[src/rtl/simd_alu_decoder.sv]
// Secondary ALU decoder: maps Opcode/Func and the main decoder's ALUOp hint to a
// registered ALUControl code, plus vector-op and illegal-encoding flags.
module simd_alu_decoder (
    input  logic       clk,
    input  logic       rst,
    input  logic [5:0] Opcode,
    input  logic [2:0] Func,
    input  logic       ALUOp,
    output logic [2:0] ALUControl,
    output logic       IsVector,
    output logic       Illegal
);

    localparam int unsigned OP_W  = 6;
    localparam int unsigned CTL_W = 3;

    localparam logic [OP_W-1:0] OP_RTYPE  = OP_W'(6'b000000);
    localparam logic [OP_W-1:0] OP_VRTYPE = OP_W'(6'b100000);
    localparam logic [OP_W-1:0] OP_ADDI   = OP_W'(6'b001000);
    localparam logic [OP_W-1:0] OP_SUBI   = OP_W'(6'b001001);
    localparam logic [OP_W-1:0] OP_MULI   = OP_W'(6'b001010);
    localparam logic [OP_W-1:0] OP_ANDI   = OP_W'(6'b001100);
    localparam logic [OP_W-1:0] OP_ORI    = OP_W'(6'b001101);
    localparam logic [OP_W-1:0] OP_XORI   = OP_W'(6'b001110);
    localparam logic [OP_W-1:0] OP_BEQ    = OP_W'(6'b000100);
    localparam logic [OP_W-1:0] OP_BNE    = OP_W'(6'b000101);
    localparam logic [OP_W-1:0] OP_LW     = OP_W'(6'b100011);
    localparam logic [OP_W-1:0] OP_SW     = OP_W'(6'b101011);

    localparam logic [CTL_W-1:0] ALU_ADD = CTL_W'(3'b000);
    localparam logic [CTL_W-1:0] ALU_SUB = CTL_W'(3'b001);
    localparam logic [CTL_W-1:0] ALU_MUL = CTL_W'(3'b010);
    localparam logic [CTL_W-1:0] ALU_AND = CTL_W'(3'b011);
    localparam logic [CTL_W-1:0] ALU_OR  = CTL_W'(3'b100);
    localparam logic [CTL_W-1:0] ALU_XOR = CTL_W'(3'b101);

    logic [CTL_W-1:0] ctl_c;
    logic             vec_c;
    logic             ill_c;

    // Func is only consulted on the two R-type opcodes, so it never leaks otherwise
    always_comb begin
        ctl_c = ALU_ADD;
        vec_c = 1'b0;
        ill_c = 1'b0;
        if (ALUOp) begin
            case (Opcode)
                OP_RTYPE:  ctl_c = Func;
                OP_VRTYPE: begin
                    ctl_c = Func;
                    vec_c = 1'b1;
                end
                OP_ADDI:   ctl_c = ALU_ADD;
                OP_SUBI:   ctl_c = ALU_SUB;
                OP_MULI:   ctl_c = ALU_MUL;
                OP_ANDI:   ctl_c = ALU_AND;
                OP_ORI:    ctl_c = ALU_OR;
                OP_XORI:   ctl_c = ALU_XOR;
                OP_BEQ,
                OP_BNE:    ctl_c = ALU_SUB;
                OP_LW,
                OP_SW:     ctl_c = ALU_ADD;
                default:   ill_c = 1'b1;
            endcase
        end
    end

    // Decode/execute boundary register; reset wins over that cycle's decode
    always_ff @(posedge clk) begin
        if (rst) begin
            ALUControl <= ALU_ADD;
            IsVector   <= 1'b0;
            Illegal    <= 1'b0;
        end else begin
            ALUControl <= ctl_c;
            IsVector   <= vec_c;
            Illegal    <= ill_c;
        end
    end

endmodule

[config.mk]
export PLATFORM = ihp-sg13g2
export DESIGN_NAME = simd_alu_decoder
export DESIGN_NICKNAME = d
export VERILOG_FILES = /design/src/rtl/simd_alu_decoder.sv
export SDC_FILE = /design/constraint.sdc
export NUM_CORES = 1
export LEC_CHECK = 0
export BUFFER_PORTS_ARGS = -buffer_cell sg13g2_buf_2
export CORE_AREA = 24 24 87 90
export CTS_CLUSTER_DIAMETER = 120
export DETAILED_ROUTE_END_ITERATION = 8
export DIE_AREA = 0 0 111 114
export SETUP_SLACK_MARGIN = 0.02
export SLEW_MARGIN = 20
export SYNTH_ARGS = -nofsm -noshare
export SYNTH_HDL_FRONTEND = slang
export SYNTH_SLANG_ARGS = --single-unit
[constraint.sdc]
create_clock -name clk -period 1 [get_ports clk]
set_input_delay 0.2 -clock clk [delete_from_list [all_inputs] [get_ports clk]]
set_output_delay 0.2 -clock clk [all_outputs]
set_load 0.05 [all_outputs]
==> key figures, run 1 <==
Outcome
  • Status: finished clean

STA
  • RSZ-0062 raised after global routing: no
  • Setup_tns: 0 ns
  • Final hold viol count: 0
  • Final setup vio count: 0
  • Max-fanout violation count: 0
  • Tcrit/Tclk final: 0.828
  • Slew Limit Headroom: 0.911
  • Worst-margin pin slew: 0.223 ns
  • Slew Viols, Final: 0
  • Fin crit period: roughly 0.83 ns
  • F_max: 1210 MHz

Yosys
  • Seq/Total Area, Yosys: 0.343
  • Post-synth top flop: dfrbpq_1
  • Number of library cell types mapped by synthesis: 22
  • Mean Syn Cell Area: 15.5 sq um
  • Cell count after synthesis: 46
  • Yosys warnings: 1
  • Cell Area, Synth: approximately 700 sq um
  • Number of synthesized register bits: 5

CTS
  • H-tree levels: 1
  • Max Root-Sink Buffers: 2
  • TritonCTS Buffers: 3
  • Hold buffers post-CTS: 0
  • Setup Buffers After CTS: 0
  • Sink Count: 5
  • CTS resizes: 0
  • CTS root buffer: buf_2
  • CTS tree: built
  • Worst-path clk slew: 0.04 ns

Critical path
  • CP max stage delay: 0.19 ns
  • CP Capture Type: flop
  • Critical Path RT: 1.01 ns
  • CP Cell Sequence: buf_2 > or2_1 > nor4_2 > a221oi_1 > nor2_1
  • CP startpoint kind: input pin
  • Slowest CP cell: nor4_2
  • WP data arrival: roughly 0.84 ns
  • CP max FO: 6
  • Crit path kind: in -> reg
  • CP startpoint: Opcode[1]

Detailed routing
  • DRC violations left: 0
  • Wire length on Metal2: about 710 um
  • Antenna-violating nets left: 0
  • Pre-Repair DR Iteration Count: 4
  • Via density per instance: 5.46
  • Metal4 routed WL: ~13 um
  • Routed wirelength normalized by instance count: 21.0 um
  • DR iter-0 viols: 44
  • Final WL: 1470 um
  • Routed length on Metal3: ~750 um
  • Total number of vias: between 300 and 400

Floorplan
  • Die X: between 100 and 150 um
  • FP Rows: 16
  • Die ar.: roughly 13000 sq um
  • Initial core utilization: 0.188
  • Core ar.: around 3800 sq um
  • Die Ht: roughly 110 um
  • Tap cells: 0
  • I/O pin total: 17

Cells and area
  • Multi-input logic area: 354 sq um
  • Layout area overhead: 19.0%
  • Diodes inserted: 0
  • Sequential cell area: 245 sq um
  • Final cell count without fillers: 70
  • Post-layout net count: 83
  • Fill cells: 281
  • Layout cell share with drive strength beyond 1: 0.300

Flow run
  • MaxCap Viol Count: 0

GRT
  • Vias in the first global route: 382
  • First-pass GRT wire length: 2330 um
  • Grt total ovfl: 0
  • Largest net degree at the start of global routing: 9
  • GR Util All Layers: 0.0174
  • Initial antenna violation count: 0

Power and ir drop
  • Total chip power: 0.448 mW
  • Leakage: 185 nW
  • PwrDens: around 530 nW/um^2
  • Max VDD drop: approximately 1.7 mV

Placed design
  • Cell total after placement: 66
  • GP Congestion: 0.497
  • IO buf count: 16

Worst hold path
  • Worst Hold Path EP: ALUControl[1]$_SDFF_PP0_
  • Type of the worst min-delay path: in -> reg
  • Hold Path Origin: Func[1]
  • WHS Path Cells: 3
-- layout by cell type (no fill, tap or decap), drive strengths merged, types with 2 or more instances in the layout --
cell type,n
a21oi,5
buf,22
dfrbpq,5
inv,4
nand2,4
nand4,3
nor2,3
nor3,4
o21ai,2
tiehi,5
xor2,3
-- cell families (layout without fill, tap and decap cells) --
kind of cell    after synthesis  in the layout  share of synthesized area
compound gates                8              8                      0.109
xor+xnor                      3              3                     0.0609
buf+inv                       6             26                      0.152
flops                         5              5                      0.343
other cells                   1              5                     0.0102
simple gates                 23             23                      0.325
-- power breakdown --
group          switching [mW]  internal [mW]  total (mW)
combinational          0.0370         0.0286      0.0656
clock                  0.0467         0.0617       0.109
sequential           0.000388          0.274       0.274
-- cell usage after synthesis, drive strengths merged, types with 2 or more instances --
cell    number  share of area
a21oi        5          0.063
buf          3           0.13
dfrbpq       5           0.34
inv          3          0.023
nand2        4          0.041
nand4        3          0.046
nor2         3          0.030
nor3         4          0.051
o21ai        2          0.025
xor2         3          0.061
-- worst max-delay path, delay by kind of cell --
kind                   cells  cell delay [ns]
AO/OA/AOI/OAI              1             0.14
AND/OR/NAND/NOR            3             0.41
buffers and inverters      1             0.09
-- through the flow --
| step | hold slack (ns) | setup WS (ns) | cell area, sq um | utilization |
|---|---|---|---|---|
| 3_3_place_gp | 0.377 | 0.0394 | 818 | 0.215 |
| 5_1_grt | 0.228 | 0.112 | 851 | 0.224 |
| 6_report | 0.235 | 0.172 | 851 | 0.224 |
| 2_1_floorplan | 0.290 | 0.185 | 744 | - |
| 4_1_cts | 0.236 | 0.179 | 851 | 0.224 |
| 3_5_place_dp | 0.383 | 0.0319 | 818 | 0.215 |
-- flip-flops by register name, indices dropped and copies added, names as in the netlist --
signal      flops
IsVector        1
Illegal         1
ALUControl      3
-- worst max path at each step --
stage	endpoint	cells after the start
global placement	ALUControl[0]$_SDFF_PP0_	5
CTS	ALUControl[0]$_SDFF_PP0_	5
detailed placement	ALUControl[0]$_SDFF_PP0_	5
finish	ALUControl[0]$_SDFF_PP0_	5
floorplan	ALUControl[0]$_SDFF_PP0_	5
global route	ALUControl[0]$_SDFF_PP0_	5
-- layer usage --
layer   global-route usage  share of wire  vias to the layer above
Metal1                   -              -                      206
Metal2              0.0409           0.48                      168
Metal3              0.0301           0.51                        8
Metal4                   0         0.0088                        0
Metal5                   0              0                        -
-- layout make-up --
class | instances | share of cell area
tie cells | 5 | 0.0426
multi-input cells | 34 | 0.416
clock buffers | 3 | 0.0320
inverters | 3 | 0.0192
flip-flops and latches | 5 | 0.288
clock inverters | 1 | 0.00640
repair buffers | 19 | 0.196
(Power assumes the default switching activity.)
==> run 2: changes to the inputs <==
==> constraint.sdc (replaced) <==
create_clock -name clk -period 0.8 [get_ports clk]
set_input_delay 0.16 -clock clk [delete_from_list [all_inputs] [get_ports clk]]
set_output_delay 0.16 -clock clk [all_outputs]
set_load 0.05 [all_outputs]
==> key figures, run 2 (synthesis gave the netlist of run 1 again) <==
Detailed routing
  • Wire length on Metal2: 809 um (+14%)
  • Routed wirelength normalized by instance count: 19.7 um (-6.2%)
  • Final WL: 1560 um (+5.9%)
  • Pre-Repair DR Iteration Count: 3 (-1)
  • DR iter-0 viols: 23 (-48%)
  • Max layer used: Metal4
  • Total number of vias: 393 (+2.9%)
  • Via density per instance: 4.97 (-8.8%)
  • DRC violations left: 0 (unchanged)
  • Routed length on Metal3: 745 um (-0.40%)
  • Metal4 routed WL: 5 um (-62%)
  • Antenna-violating nets left: 0 (unchanged)

Floorplan
  • Die X: 111 um (unchanged)
  • Die ar.: 12700 sq um (unchanged)
  • Initial core utilization: 0.188 (unchanged)
  • Tap cells: 0 (unchanged)
  • Core ar.: 3800 sq um (unchanged)
  • FP Rows: 16 (unchanged)
  • Die Ht: 114 um (unchanged)
  • I/O pin total: 17 (unchanged)

CTS
  • CTS root buffer: buf_2
  • CTS tree: built
  • Worst-path clk slew: 0.03 ns (about the same)
  • TritonCTS Buffers: 3 (unchanged)
  • CTS resizes: 0 (unchanged)
  • Hold buffers post-CTS: 0 (unchanged)
  • H-tree levels: 1 (unchanged)
  • Setup Buffers After CTS: 0 (unchanged)
  • Sink Count: 5 (unchanged)
  • Max Root-Sink Buffers: 2 (unchanged)

STA
  • Max-fanout violation count: 0 (unchanged)
  • F_max: about 1400 MHz
  • WHS: 0.194 ns (-0.0409 ns)
  • Final hold viol count: 0 (unchanged)
  • Fin crit period: 0.694 ns
  • Slack of the critical path: 0.106 ns (-0.0668 ns)
  • Slew Limit Headroom: 0.924 (+0.0131)
  • Slew Viols, Final: 0 (unchanged)
  • Tcrit/Tclk final: 0.868
  • Final setup vio count: 0 (unchanged)
  • RSZ-0062 raised after global routing: no
  • Worst-margin pin slew: 0.190 ns (-0.0329 ns)
  • Setup_tns: 0 ns (unchanged)

Power and ir drop
  • PwrDens: 615 nW/um^2 (+17%)
  • Switching Fraction: 0.195 (+0.00773)
  • Sw power: 0.113 mW (+35%)
  • Max VDD drop: 1.71 mV (-0.22%)
  • Pint: 0.467 mW (+28%)
  • Sequential Power Share: 0.590 (-0.021)
  • Clk network pwr share: 0.241 (about the same)
  • Combinational share of power: 0.169 (+0.023)
  • Leakage: 181 nW (-2.2%)

Cells and area
  • Highest-count cells in the layout ignoring fill and taps: 22 x buf_2, 8 x buf_1, 5 x dfrbpq_1, 5 x tiehi
  • Max FFs per register: 3 (unchanged)
  • Layout area overhead: 32.0%
  • Register with the most flip-flops: ALUControl
  • Layout cell share with drive strength beyond 1: 0.329 (+0.0291)
  • Commonest non-fill, non-tap cell in the layout: buf_2
  • Multi-input logic area: 359 sq um (+1.5%)
  • Biggest regs: ALUControl x3, Illegal x1, IsVector x1
  • Fill cells: 279 (-0.71%)
  • Post-layout net count: 92 (+11%)
  • Sequential cell area: 245 sq um (unchanged)
  • Diodes inserted: 0 (unchanged)

GRT
  • Vias in the first global route: 429 (+12%)
  • GR Util All Layers: 0.0188 (+0.00140)
  • First-pass GRT wire length: 2510 um (+7.7%)
  • Grt total ovfl: 0 (unchanged)
  • Initial antenna violation count: 0 (unchanged)
  • Largest net degree at the start of global routing: 9 (unchanged)

Worst hold path
  • Type of the worst min-delay path: in -> reg

Critical path
  • CP Capture Type: flop
  • CP startpoint kind: input pin
  • Crit path max-delay family: simple AND/OR/NAND/NOR gates
  • WP data arrival: 0.71 ns (-0.13 ns)
  • Slowest CP cell: nor4_2
  • CP max FO: 4 (-2)
  • Crit path kind: in -> reg
  • Crit path buf inv count: 1 (unchanged)
  • CP Cell Sequence: buf_2 > or2_1 > nor4_2 > nand2_1 > a21oi_2
  • CP max stage delay: 0.16 ns (-0.03 ns)
  • Critical Path RT: 0.82 ns (-0.19 ns)

Outcome
  • Status: finished clean

Placed design
  • Hpwl dp: 1370 um
  • GP Congestion: 0.498 (+0.22%)
  • Pre-CTS setup slack: -0.0564 ns (-0.0883 ns)
  • IO buf count: 16 (unchanged)

Flow run
  • MaxCap Viol Count: 0 (unchanged)
## run 2: cell types whose count changed in the layout (fill, tap and decap cells not counted), sizes merged
cell	before	now
buf	22	31
## run 2: routing by layer
layer | global-route usage | up-vias
Metal2 | 0.0409 | 168
Metal1 | - | 223
Metal5 | 0 | -
Metal3 | 0.0350 | 2
Metal4 | 0 | 0
## run 2: final cells by class
| cell class | count | area share |
|---|---|---|
| Sequential cell | 5 | 0.260 |
| Timing Repair Buffer | 28 | 0.269 |
| Clock inverter | 1 | 0.00577 |
| Clock buffer | 3 | 0.0288 |
| Inverter | 3 | 0.0173 |
| Multi-Input combinational cell | 34 | 0.381 |
| Tie cell | 5 | 0.0385 |
## run 2: per-stage QoR
stage	power (mW)	cell area (sq um)	utilization	instances
2_1_floorplan	0.411	744	-	50
3_3_place_gp	0.441	905	0.238	75
3_5_place_dp	0.443	905	0.238	75
4_1_cts	0.581	938	0.247	79
5_1_grt	0.614	943	0.248	79
6_report	0.580	943	0.248	79
## run 2: power groups by stage
| stage | clock, mW | combinational, mW | sequential, mW |
|---|---|---|---|
| global placement | 0 | 0.0947 | 0.346 |
| finish | 0.140 | 0.0978 | 0.342 |
| floorplan | 0 | 0.0587 | 0.352 |
| CTS | 0.142 | 0.0968 | 0.342 |
| detailed placement | 0 | 0.0965 | 0.346 |
| global route | 0.163 | 0.109 | 0.342 |
## run 2: final timing paths
kind  startpoint                  endpoint  slack, ns  cells past startpoint
max    Opcode[1]  ALUControl[2]$_SDFF_PP0_       0.11                      5
min      Func[1]  ALUControl[1]$_SDFF_PP0_       0.19                      3
## run 2: tightest hold or removal path, delay by kind of cell
kind | cells | cell delay (ns)
compound gates | 1 | 0.05
buf+inv | 1 | 0.06
simple gates | 1 | 0.03
